`src/rtl/phase_sequencer.sv`:
```
// phase_sequencer: prescaled multi-phase one-hot trigger sequencer
// with wrap-up, bounce, one-shot and wrap-down stepping modes.
module phase_sequencer #(
    parameter int N_PHASES = 3,
    parameter int CNT_WIDTH = 32,
    localparam int PHASE_W = (N_PHASES > 1) ? $clog2(N_PHASES) : 1
) (
    input  logic                 clk,
    input  logic                 async_reset,
    input  logic                 clear,
    input  logic                 enable,
    input  logic [CNT_WIDTH-1:0] period_m1,
    input  logic [1:0]           mode,
    output logic [N_PHASES-1:0]  trigger,
    output logic [PHASE_W-1:0]   phase_idx,
    output logic                 wrap,
    output logic                 done
);
    localparam logic [PHASE_W-1:0] LAST = PHASE_W'(N_PHASES - 1);
    logic [CNT_WIDTH-1:0] cnt_q, cnt_d;
    logic [PHASE_W-1:0]   phase_q, phase_d, inc, dec;
    logic                 down_q, down_d, wrap_q, wrap_d, done_q, done_d, advance;
    always_ff @(posedge clk or posedge async_reset) begin
        if (async_reset) begin
            cnt_q   <= '0;
            phase_q <= '0;
            down_q  <= 1'b0;
            wrap_q  <= 1'b0;
            done_q  <= 1'b0;
        end else begin
            cnt_q   <= cnt_d;
            phase_q <= phase_d;
            down_q  <= down_d;
            wrap_q  <= wrap_d;
            done_q  <= done_d;
        end
    end
    // Index stepping wraps modulo N_PHASES, never 2^PHASE_W.
    always_comb begin
        inc     = (phase_q == LAST) ? '0 : phase_q + PHASE_W'(1);
        dec     = (phase_q == '0) ? LAST : phase_q - PHASE_W'(1);
        advance = enable && !done_q && (cnt_q >= period_m1);
        cnt_d   = cnt_q;
        phase_d = phase_q;
        down_d  = down_q;
        wrap_d  = 1'b0;
        done_d  = done_q;
        if (clear) begin
            cnt_d   = '0;
            phase_d = '0;
            down_d  = 1'b0;
            done_d  = 1'b0;
        end else if (enable && !done_q) begin
            cnt_d = advance ? '0 : cnt_q + CNT_WIDTH'(1);
            if (advance) begin
                case (mode)
                    2'b00: begin
                        phase_d = inc;
                        wrap_d  = (phase_q == LAST);
                        down_d  = 1'b0;
                    end
                    2'b11: begin
                        phase_d = dec;
                        wrap_d  = (phase_q == '0);
                        down_d  = 1'b0;
                    end
                    2'b01: begin
                        if (N_PHASES == 1) begin
                            wrap_d = 1'b1;
                        end else if (!down_q) begin
                            down_d  = (phase_q == LAST);
                            phase_d = (phase_q == LAST) ? dec : inc;
                        end else begin
                            down_d  = (phase_q != '0);
                            phase_d = (phase_q == '0) ? inc : dec;
                            wrap_d  = (phase_q == '0);
                        end
                    end
                    default: begin
                        phase_d = inc;
                        done_d  = (inc == LAST);
                    end
                endcase
            end
        end
    end
    always_comb begin
        trigger   = N_PHASES'(1) << phase_q;
        phase_idx = phase_q;
        wrap      = wrap_q;
        done      = done_q;
    end
endmodule

```
`config.mk`:
```
export PLATFORM = ihp-sg13g2
export DESIGN_NAME = phase_sequencer
export DESIGN_NICKNAME = d
export VERILOG_FILES = /design/src/rtl/phase_sequencer.sv
export SDC_FILE = /design/constraint.sdc
export NUM_CORES = 1
export LEC_CHECK = 0
export BUFFER_PORTS_ARGS = -buffer_cell sg13g2_buf_2
export CAP_MARGIN = 20
export CORE_MARGIN = 18
export CORE_UTILIZATION = 50
export DETAILED_ROUTE_END_ITERATION = 16
export PLACE_DENSITY = 0.74
export SYNTH_ARGS = -nofsm -noshare
export SYNTH_HDL_FRONTEND = slang
export SYNTH_SLANG_ARGS = --single-unit
```
`constraint.sdc`:
```
create_clock -name clk -period 1.69 [get_ports clk]
set_clock_uncertainty 0.2 [all_clocks]
set_input_delay 0.338 -clock clk [delete_from_list [all_inputs] [get_ports clk]]
set_output_delay 0.338 -clock clk [all_outputs]
set_load 0.01 [all_outputs]
```
==> results of run 1 <==
==> worst max-delay path, cell delays in order, from the launching register on <==
cell	delay [ns]
dfrbpq_2	0.19
xor2_1	0.11
nor4_2	0.17
nand4_1	0.19
nor4_2	0.19
o21ai_1	0.07
nand4_1	0.09
nand2_2	0.09
buf_2	0.10
or3_1	0.13
a21oi_2	0.07
==> state kept, by name, indices dropped and copies added (netlist names) <==
signal	cells
wrap	1
down_q	1
cnt_q	32
done	1
phase_idx	2
==> how the worst max path moves through the flow <==
| stage | endpoint | slack (ns) | depth (start not counted) |
|---|---|---|---|
| after global routing | cnt_q[25] | -0.15 | 11 |
| after detailed placement | cnt_q[29] | -0.26 | 12 |
| after global placement | cnt_q[29] | -0.23 | 12 |
| final | phase_idx[0] | -0.04 | 10 |
| after CTS | cnt_q[31] | -0.02 | 9 |
| after floorplan | cnt_q[24] | -0.03 | 12 |
==> repair_timing <==
item                                   4_1_cts  5_1_grt
resized for setup                            5       66
setup endpoints to repair                   32       37
endpoints found under the hold margin        0        0
pin swaps                                   11       48
setup buffers                                6       11
==> cells in the mapped netlist (all sizes together) <==
cell type	number	area [sq um]
a21o	1	12.7
a21oi	11	99.8
a221oi	5	72.6
a22oi	4	43.4
and2	2	20.0
and3	4	50.8
and4	2	29.0
buf	7	109
dfrbpq	37	1810
inv	23	125
nand2	21	156
nand2b	24	234
nand3	16	145
nand4	12	131
nor2	47	352
nor2b	25	227
nor3	13	125
nor4	7	87.1
o21ai	19	172
or2	3	27.2
or3	3	38.1
or4	1	14.5
xnor2	21	305
xor2	12	174
==> cell type report <==
class                      instances  area share
inverter                          23      0.0216
clock buffer                       9      0.0210
timing repair buffer             151       0.223
sequential                        37       0.294
multi-input combinational        253       0.438
clock inverter                     3     0.00263
==> power by group <==
| part | switching (mW) | total, mW | internal [mW] |
|---|---|---|---|
| Sequential | 0.00170 | 1.19 | 1.19 |
| Clock | 0.199 | 0.400 | 0.200 |
| Combinational | 0.0767 | 0.165 | 0.0881 |
==> metal layers <==
| metal | share of wire | global-route usage | wire length [microns] | vias up |
|---|---|---|---|---|
| Metal3 | 0.39 | 0.105 | 3770 | 64 |
| Metal1 | - | - | - | 1425 |
| Metal5 | 0 | 0 | 0 | - |
| Metal2 | 0.57 | 0.205 | 5540 | 1168 |
| Metal4 | 0.035 | 0 | 334 | 0 |
==> cell families after synthesis <==
logic type | count (synthesis) | synth area share
compound gates | 40 | 0.0878
xor+xnor | 33 | 0.105
buf+inv | 30 | 0.0513
flops | 37 | 0.397
simple gates | 180 | 0.359
==> summary.md, run 1 <==
| Metric | Value |
|---|---|
| Crit Path Max Fanout | 4 |
| Design area | slightly above 6000 sq um |
| Slew headroom | 0.898 |
| FMAX | about 580 MHz |
| Crit. Startpoint | cnt_q[18] |
| Worst IR drop on VDD | around 5.3 mV |
| Worst Hold Launch | done |
| Initial core utilization | 0.508 |
| Register area share after synthesis | 0.397 |
| CP Capture Type | flip-flop |
| Clock sink total | 37 |
| Setup TNS | -0.148 ns |
| Slew @ Worst Pin | roughly 0.26 ns |
| I/O Buffers | 44 |
| Final Core Density | 0.692 |
| Initial antenna violation count | 0 |
| CTS Buf Count | 9 |
| Worst reg2reg endpoint | phase_idx[0] |
| Largest net degree at the start of global routing | 9 |
| NumNets Final | between 500 and 600 |
| Post-Syn Area per Cell | approximately 14 sq um |
| Critical Path RT | between 1.5 and 2 ns |
| Library cells used by synthesis | 33 |
| Cells after Synth | 320 |
| Inst Count DP | between 400 and 500 |
| Hold_buf cts | 0 |
| # Max-Cap Violations | 0 |
| Cell Pwr Density | between 200 and 300 nW/um^2 |
| Via density | between 5 and 6 |
| Die area | 17,300 sq um |
| Max-fanout violation count | 0 |
| Yosys reg bits | 37 |
| R2r setup slk | -0.04 ns |
| Vias | between 2,000 and 3,000 |
| Number of placement rows | 25 |
| Die H | roughly 130 microns |
| # fillers | 441 |
| Register Area | 1830 sq um |
| Multi-input logic area | 2720 sq um |
| Gr usage total | 0.0743 |
| Hold Crit Depth | 2 |
| Minimum clock period | 1.73 ns |
| Status | finished with violations |
| Total wire length | 9640 microns |
| DR iter-0 viols | 172 |
| Clock Path Buffers | 2 |
| Reg-to-Reg Start | cnt_q[18] |
| Global-route wire length before repair | between 10,000 and 15,000 microns |
| Hold path endpoint | done |
| Post-DP HPWL | ~7400 microns |
| GP Congestion | about 0.54 |
| Cell area after synthesis | 4560 sq um |
| Critical path arrival | around 1.6 ns |
| Setup CP Type | reg2reg |
| N_taps | 0 |
| Final setup fails | 8 |
| Initial DRT Pass Iterations | 4 |
| Area Growth Syn to Fin | 36.2% |
| CTS tree | built |
| Commonest non-fill, non-tap cell in the layout | buf_1 |
| Most frequent cells in the layout | buf_1 (90), buf_2 (54), nor2_2 (29) |
| RSZ-0062 raised after global routing | true |
| Vias in the first global route | between 2,000 and 3,000 |
| Final period util | 1.03 |
| Die W | ~130 microns |
| Fraction of layout cells with a size suffix above 1 | 0.284 |
| Min Hold Slack | between 0.1 and 0.15 ns |
| Yosys warnings | 1 |
| Final worst slack | -0.0442 ns |
| Clock root cell | buf_4 |
| Critical Path Start Type | flip-flop |
| Drt wl/cell | 20.2 microns |
| Clk pin slew, worst setup/hold paths | 0.04 ns |
| DP Worst Slack | -0.255 ns |
| Congestion Overflow GR | 0 |
| Placed instance area | around 5600 sq um |
| R2R cell count | 10 |
| IO Pins | 45 |
| Final Slew Violations | 0 |
| Placeable Area | 8980 sq um |
| Post-Syn Nets | 358 |
| Total power | between 1.5 and 2 mW |
| Non-Filler Instances | about 480 |
| Hold Vio Cnt, Final | 0 |
| Pleak | between 200 and 250 nW |
| H-Tree Depth | 3 |
| Worst skew pair latency | roughly 0.22 ns |
| N_diodes | 0 |
| Hold WC Path Type | reg2reg |
| Failing checks | setup timing |
| # DRC | 0 |
| Antenna-violating nets left | 0 |
Note: power is estimated with default switching activity, not from simulation.
==> run 2, diff against run 1 <==
--- a/config.mk
+++ b/config.mk
@@ -8,9 +8,10 @@
 export BUFFER_PORTS_ARGS = -buffer_cell sg13g2_buf_2
 export CAP_MARGIN = 20
 export CORE_MARGIN = 18
-export CORE_UTILIZATION = 50
+export CORE_UTILIZATION = 40
 export DETAILED_ROUTE_END_ITERATION = 16
-export PLACE_DENSITY = 0.74
+export GPL_TIMING_DRIVEN = 0
+export PLACE_DENSITY = 0.61
 export SYNTH_ARGS = -nofsm -noshare
 export SYNTH_HDL_FRONTEND = slang
 export SYNTH_SLANG_ARGS = --single-unit
==> summary.md, run 2 (synthesis gave the netlist of run 1 again) <==
| Metric | Value |
|---|---|
| Status | finished with violations |
| Failing checks | setup timing |
| Max layer used | Metal4 |
| Design area | 5660 sq um |
| Clock sink total | 37 |
| Placed instance area | a little over 5000 sq um |
| Total wire length | roughly 9200 microns |
| Psw | approximately 0.29 mW |
| Reg with most FFs | cnt_q |
| Hold Vio Cnt, Final | 0 |
| Length of routed Metal3 wiring | 3970 microns |
| Gr usage total | 0.0653 |
| Worst skew pair latency | around 0.23 ns |
| Pleak | 369 nW |
| Critical Path RT | 1.60 ns |
| CTS tree | built |
| Setup TNS | -5.87 ns |
| Die area | just over 20,000 sq um |
| Max FFs per register | 32 |
| I/O Buffers | 44 |
| Logic gate share of total power | 0.088 |
| Min Hold Slack | 0.122 ns |
| Vias in the first global route | between 2,000 and 2,500 |
| Vias | between 2,000 and 2,500 |
| Post-DP HPWL | 6980 microns |
| Max-fanout violation count | 0 |
| FMAX | roughly 530 MHz |
| CP Capture Type | flip-flop |
| Commonest non-fill, non-tap cell in the layout | buf_2 |
| N_taps | 0 |
| Initial core utilization | 0.405 |
| Placeable Area | around 11,000 sq um |
| Number of placement rows | 28 |
| Critical path arrival | approximately 1.8 ns |
| Metal2 WL | a little over 5000 microns |
| Fraction of layout cells with a size suffix above 1 | 0.262 |
| Die W | 143 microns |
| Largest net degree at the start of global routing | 9 |
| Final worst slack | -0.200 ns |
| N_diodes | 0 |
| Final period util | 1.12 |
| Antenna-violating nets left | 0 |
| DR iter-0 viols | 98 |
| Initial DRT Pass Iterations | 4 |
| CTS Buf Count | 9 |
| Clock Path Buffers | 2 |
| Critical Path Start Type | flip-flop |
| Initial antenna violation count | 0 |
| Slew headroom | 0.874 |
| Congestion Overflow GR | 0 |
| Flop pwr share | 0.677 |
| Via density | roughly 5.7 |
| Hold WC Path Type | in2reg |
| Die H | between 100 and 150 microns |
| NumNets Final | between 400 and 500 |
| Clock root cell | buf_4 |
| DP Worst Slack | -1.12 ns |
| GP Congestion | about 0.47 |
| # DRC | 0 |
| # Max-Cap Violations | 0 |
| Clk pin slew, worst setup/hold paths | about 0.040 ns |
| Crit Path Max Fanout | 6 |
| Cell Pwr Density | 311 nW/um^2 |
| Internal | 1.47 mW |
| Final Slew Violations | 0 |
| Worst IR drop on VDD | around 3.1 mV |
| Setup CP Type | reg2reg |
| Final setup fails | 37 |
| IO Pins | 45 |
| Drt wl/cell | between 20 and 25 microns |
| Global-route wire length before repair | ~15,000 microns |
| Routed Metal4 length | roughly 69 microns |
| Area Growth Syn to Fin | 23.9% |
| Sw frac | 0.163 |
| Most frequent cells in the layout | buf_2 (49), nor2_1 (36), buf_1 (27) |
| Hold_buf cts | 0 |
| H-Tree Depth | 3 |
| Clock power frac | 0.235 |
| RSZ-0062 raised after global routing | true |
| Minimum clock period | between 1.5 and 2 ns |
| Slew @ Worst Pin | between 0.3 and 0.4 ns |
-- run 2: cell count changes in the layout (fill, tap and decap cells not counted), sizes merged --
| cell | before | now |
|---|---|---|
| buf | 160 | 93 |
-- run 2: stage by stage --
stage / power, mW / instances / util
6_report: 1.76 / 409 / 0.501
5_1_grt: 1.82 / 409 / 0.501
4_1_cts: 1.76 / 400 / 0.492
3_5_place_dp: 1.33 / 377 / 0.450
3_3_place_gp: 1.32 / 364 / 0.442
2_1_floorplan: 1.27 / 320 / -
-- run 2: cell type report --
type / count / area, sq um
Fill cell: 713 / 5620
Clock inverter: 3 / 16.3
Clock buffer: 9 / 131
Timing Repair Buffer: 80 / 824
Buffer: 4 / 105
Inverter: 23 / 129
Sequential cell: 37 / 1830
Multi-Input combinational cell: 253 / 2620
-- run 2: path summary, 6_finish.rpt --
kind	from	to	slack, ns	depth (start not counted)
hold reg to reg	cnt_q[26]	cnt_q[26]	0.13	2
max in group asynchronous	async_reset	cnt_q[13]	0.46	5
hold / removal	mode[0]	down_q	0.12	3
min in group asynchronous	async_reset	cnt_q[15]	0.25	3
setup reg to reg	cnt_q[27]	phase_idx[0]	-0.20	12
setup / recovery	cnt_q[27]	phase_idx[0]	-0.20	12
-- run 2: timing repair --
| action | CTS | global route |
|---|---|---|
| pin swaps | 15 | 12 |
| resized for setup | 39 | 13 |
| setup buffers | 13 | 10 |
| endpoints found under the setup margin | 37 | 37 |
-- run 2: layer usage --
layer	track usage	vias to the layer above
Metal1	-	1288
Metal2	0.169	1021
Metal3	0.0998	21
Metal4	0	0
Metal5	0	-
-- run 2: critical path, stage by stage, from the launching register on --
cell,delay [ns]
dfrbpq_2,0.20
nor2b_2,0.09
nor4_2,0.16
nand4_1,0.21
nor4_2,0.20
o21ai_1,0.11
nand4_1,0.06
buf_2,0.09
buf_8,0.07
nand2_2,0.05
buf_2,0.14
or3_1,0.14
a21oi_1,0.06
-- run 2: power groups by stage --
stage          Combinational, mW  Clock, mW  Sequential, mW
4_1_cts                    0.150      0.425            1.19
3_5_place_dp               0.127          0            1.20
6_report                   0.154      0.412            1.19
2_1_floorplan             0.0682          0            1.20
3_3_place_gp               0.119          0            1.20
5_1_grt                    0.168      0.461            1.19
==> run 3, diff against run 2 <==
--- a/config.mk
+++ b/config.mk
@@ -8,10 +8,10 @@
 export BUFFER_PORTS_ARGS = -buffer_cell sg13g2_buf_2
 export CAP_MARGIN = 20
 export CORE_MARGIN = 18
-export CORE_UTILIZATION = 40
+export CORE_UTILIZATION = 26
 export DETAILED_ROUTE_END_ITERATION = 16
 export GPL_TIMING_DRIVEN = 0
-export PLACE_DENSITY = 0.61
+export PLACE_DENSITY = 0.43
 export SYNTH_ARGS = -nofsm -noshare
 export SYNTH_HDL_FRONTEND = slang
 export SYNTH_SLANG_ARGS = --single-unit
==> summary.md, run 3 (synthesis gave the netlist of run 1 again) <==
| Metric | Value |
|---|---|
| NumNets Final | ~450 |
| Crit Path Max Fanout | 4 |
| Flop pwr share | 0.675 |
| Vias | 2,377 |
| Setup CP Type | reg2reg |
| Final Core Density | 0.341 |
| Critical Path RT | between 1.5 and 2 ns |
| Psw | 0.289 mW |
| N_diodes | 0 |
| Clock Path Buffers | 2 |
| Clock power frac | 0.235 |
| Max FFs per register | 32 |
| Worst IR drop on VDD | between 1.5 and 2 mV |
| Minimum clock period | about 1.9 ns |
| Status | finished with violations |
| Metal2 WL | roughly 5500 microns |
| FMAX | between 500 and 600 MHz |
| Slew @ Worst Pin | between 0.3 and 0.4 ns |
| Most frequent cells in the layout | buf_2 (48), nor2_1 (29), buf_1 (29) |
| Critical Path Start Type | flip-flop |
| Hold WC Path Type | reg2reg |
| CTS tree | built |
| Number of placement rows | 34 |
| GP Congestion | 0.488 |
| Initial DRT Pass Iterations | 4 |
| Die area | about 28,000 sq um |
| Routed Metal4 length | about 64 microns |
| Vias in the first global route | around 2,400 |
| Drt wl/cell | ~24 microns |
| Internal | roughly 1.5 mW |
| # DRC | 0 |
| Length of routed Metal3 wiring | roughly 4500 microns |
| Failing checks | setup timing |
| Post-DP HPWL | just under 8000 microns |
| Reg with most FFs | cnt_q |
| Total wire length | 10,100 microns |
| I/O Buffers | 44 |
| Final setup fails | 36 |
| Die W | 168 microns |
| Global-route wire length before repair | 15,500 microns |
| Commonest non-fill, non-tap cell in the layout | buf_2 |
| Initial antenna violation count | 0 |
| Antenna-violating nets left | 0 |
| Hold Vio Cnt, Final | 0 |
| H-Tree Depth | 3 |
| Hold_buf cts | 0 |
| Final period util | 1.14 |
| # Max-Cap Violations | 0 |
| Final Slew Violations | 0 |
| Critical path arrival | between 1.5 and 2 ns |
| Final worst slack | -0.240 ns |
| CP Capture Type | flip-flop |
| Sw frac | 0.164 |
| Pleak | about 720 nW |
| # fillers | about 1,200 |
| DR iter-0 viols | 83 |
| Initial core utilization | 0.269 |
| Placeable Area | 17,000 sq um |
| Congestion Overflow GR | 0 |
| Gr usage total | 0.0489 |
| Max-fanout violation count | 0 |
| Clk pin slew, worst setup/hold paths | roughly 0.04 ns |
| Clock sink total | 37 |
| Multi-input logic area | 2640 sq um |
| IO Pins | 45 |
| Largest net degree at the start of global routing | 9 |
| Die H | 168 microns |
| Cell Pwr Density | a little over 300 nW/um^2 |
| Area Growth Syn to Fin | 26.6% |
| N_taps | 0 |
| RSZ-0062 raised after global routing | true |
| Register Area | approximately 1800 sq um |
| Clock root cell | buf_4 |
| Total power | about 1.8 mW |
| Slew headroom | 0.872 |
| CTS Buf Count | 9 |
| Fraction of layout cells with a size suffix above 1 | 0.297 |
| Worst skew pair latency | 0.23 ns |
| Logic gate share of total power | 0.090 |
| Setup TNS | -7.27 ns |
| Via density | approximately 5.7 |
## run 3: cell types whose count changed in the layout (fill, tap and decap cells not counted), moves of 2 or more
cell | before | now
nor2_1 | 36 | 29
nor2_2 | 11 | 18
dfrbpq_1 | 25 | 20
dfrbpq_2 | 12 | 17
buf_1 | 27 | 29
buf_4 | 10 | 12
buf_8 | 2 | 4
inv_1 | 24 | 22
inv_2 | 2 | 4
## run 3: timing repair
item	in CTS	in global routing
resized for setup	45	25
endpoints found under the setup margin	37	37
cloned	0	0
pin swaps	23	20
setup buffers	16	12
## run 3: critical path: stages, from the launching register on
cell and delay, ns:
dfrbpq_2 0.19, inv_2 0.04, a221oi_1 0.18, buf_1 0.11, nand4_1 0.16, nor4_2 0.20
o21ai_1 0.11, nand4_1 0.11, buf_8 0.09, nand2_2 0.06, nand2b_2 0.09, buf_16 0.10
buf_1 0.08, buf_8 0.07, nor2_1 0.03
## run 3: cell type report
type                    instances  area share
multi-input cells             253       0.458
flip-flops and latches         37       0.319
repair buffers                 84       0.155
inverters                      23      0.0229
clock buffers                   9      0.0226
plain buffers                   5      0.0198
clock inverters                 3     0.00283
## run 3: power groups by stage
stage,Combinational [mW],Sequential (mW),Clock (mW)
finish,0.159,1.19,0.413
global route,0.173,1.19,0.467
global placement,0.122,1.20,0
detailed placement,0.131,1.20,0
floorplan,0.0682,1.20,0
CTS,0.153,1.19,0.431
## run 3: metal layers
metal	track usage	share of wire	vias to the layer above
Metal2	0.119	0.55	1059
Metal3	0.0807	0.44	12
Metal4	0	0.0063	0
Metal1	-	-	1306
Metal5	0	0	-
## run 3: through the flow
step | setup WS, ns | area (sq um) | hold slack [ns] | instances
CTS | -0.285 | 5580 | 0.106 | 403
detailed placement | -1.24 | 5080 | 0.112 | 377
global route | -0.376 | 5780 | 0.103 | 414
global placement | -0.543 | 4980 | 0.100 | 364
finish | -0.240 | 5780 | 0.116 | 414
floorplan | -0.0318 | 4580 | 0.0826 | 320
## run 3: final timing paths
check / slack, ns / cells past startpoint / from / to
max: -0.24 / 14 / cnt_q[13] / cnt_q[28]
min: 0.12 / 2 / cnt_q[25] / cnt_q[25]
min in group asynchronous: 0.31 / 3 / async_reset / cnt_q[28]
max reg2reg: -0.24 / 14 / cnt_q[13] / cnt_q[28]
max in group asynchronous: 0.40 / 5 / async_reset / down_q
min reg2reg: 0.12 / 2 / cnt_q[25] / cnt_q[25]
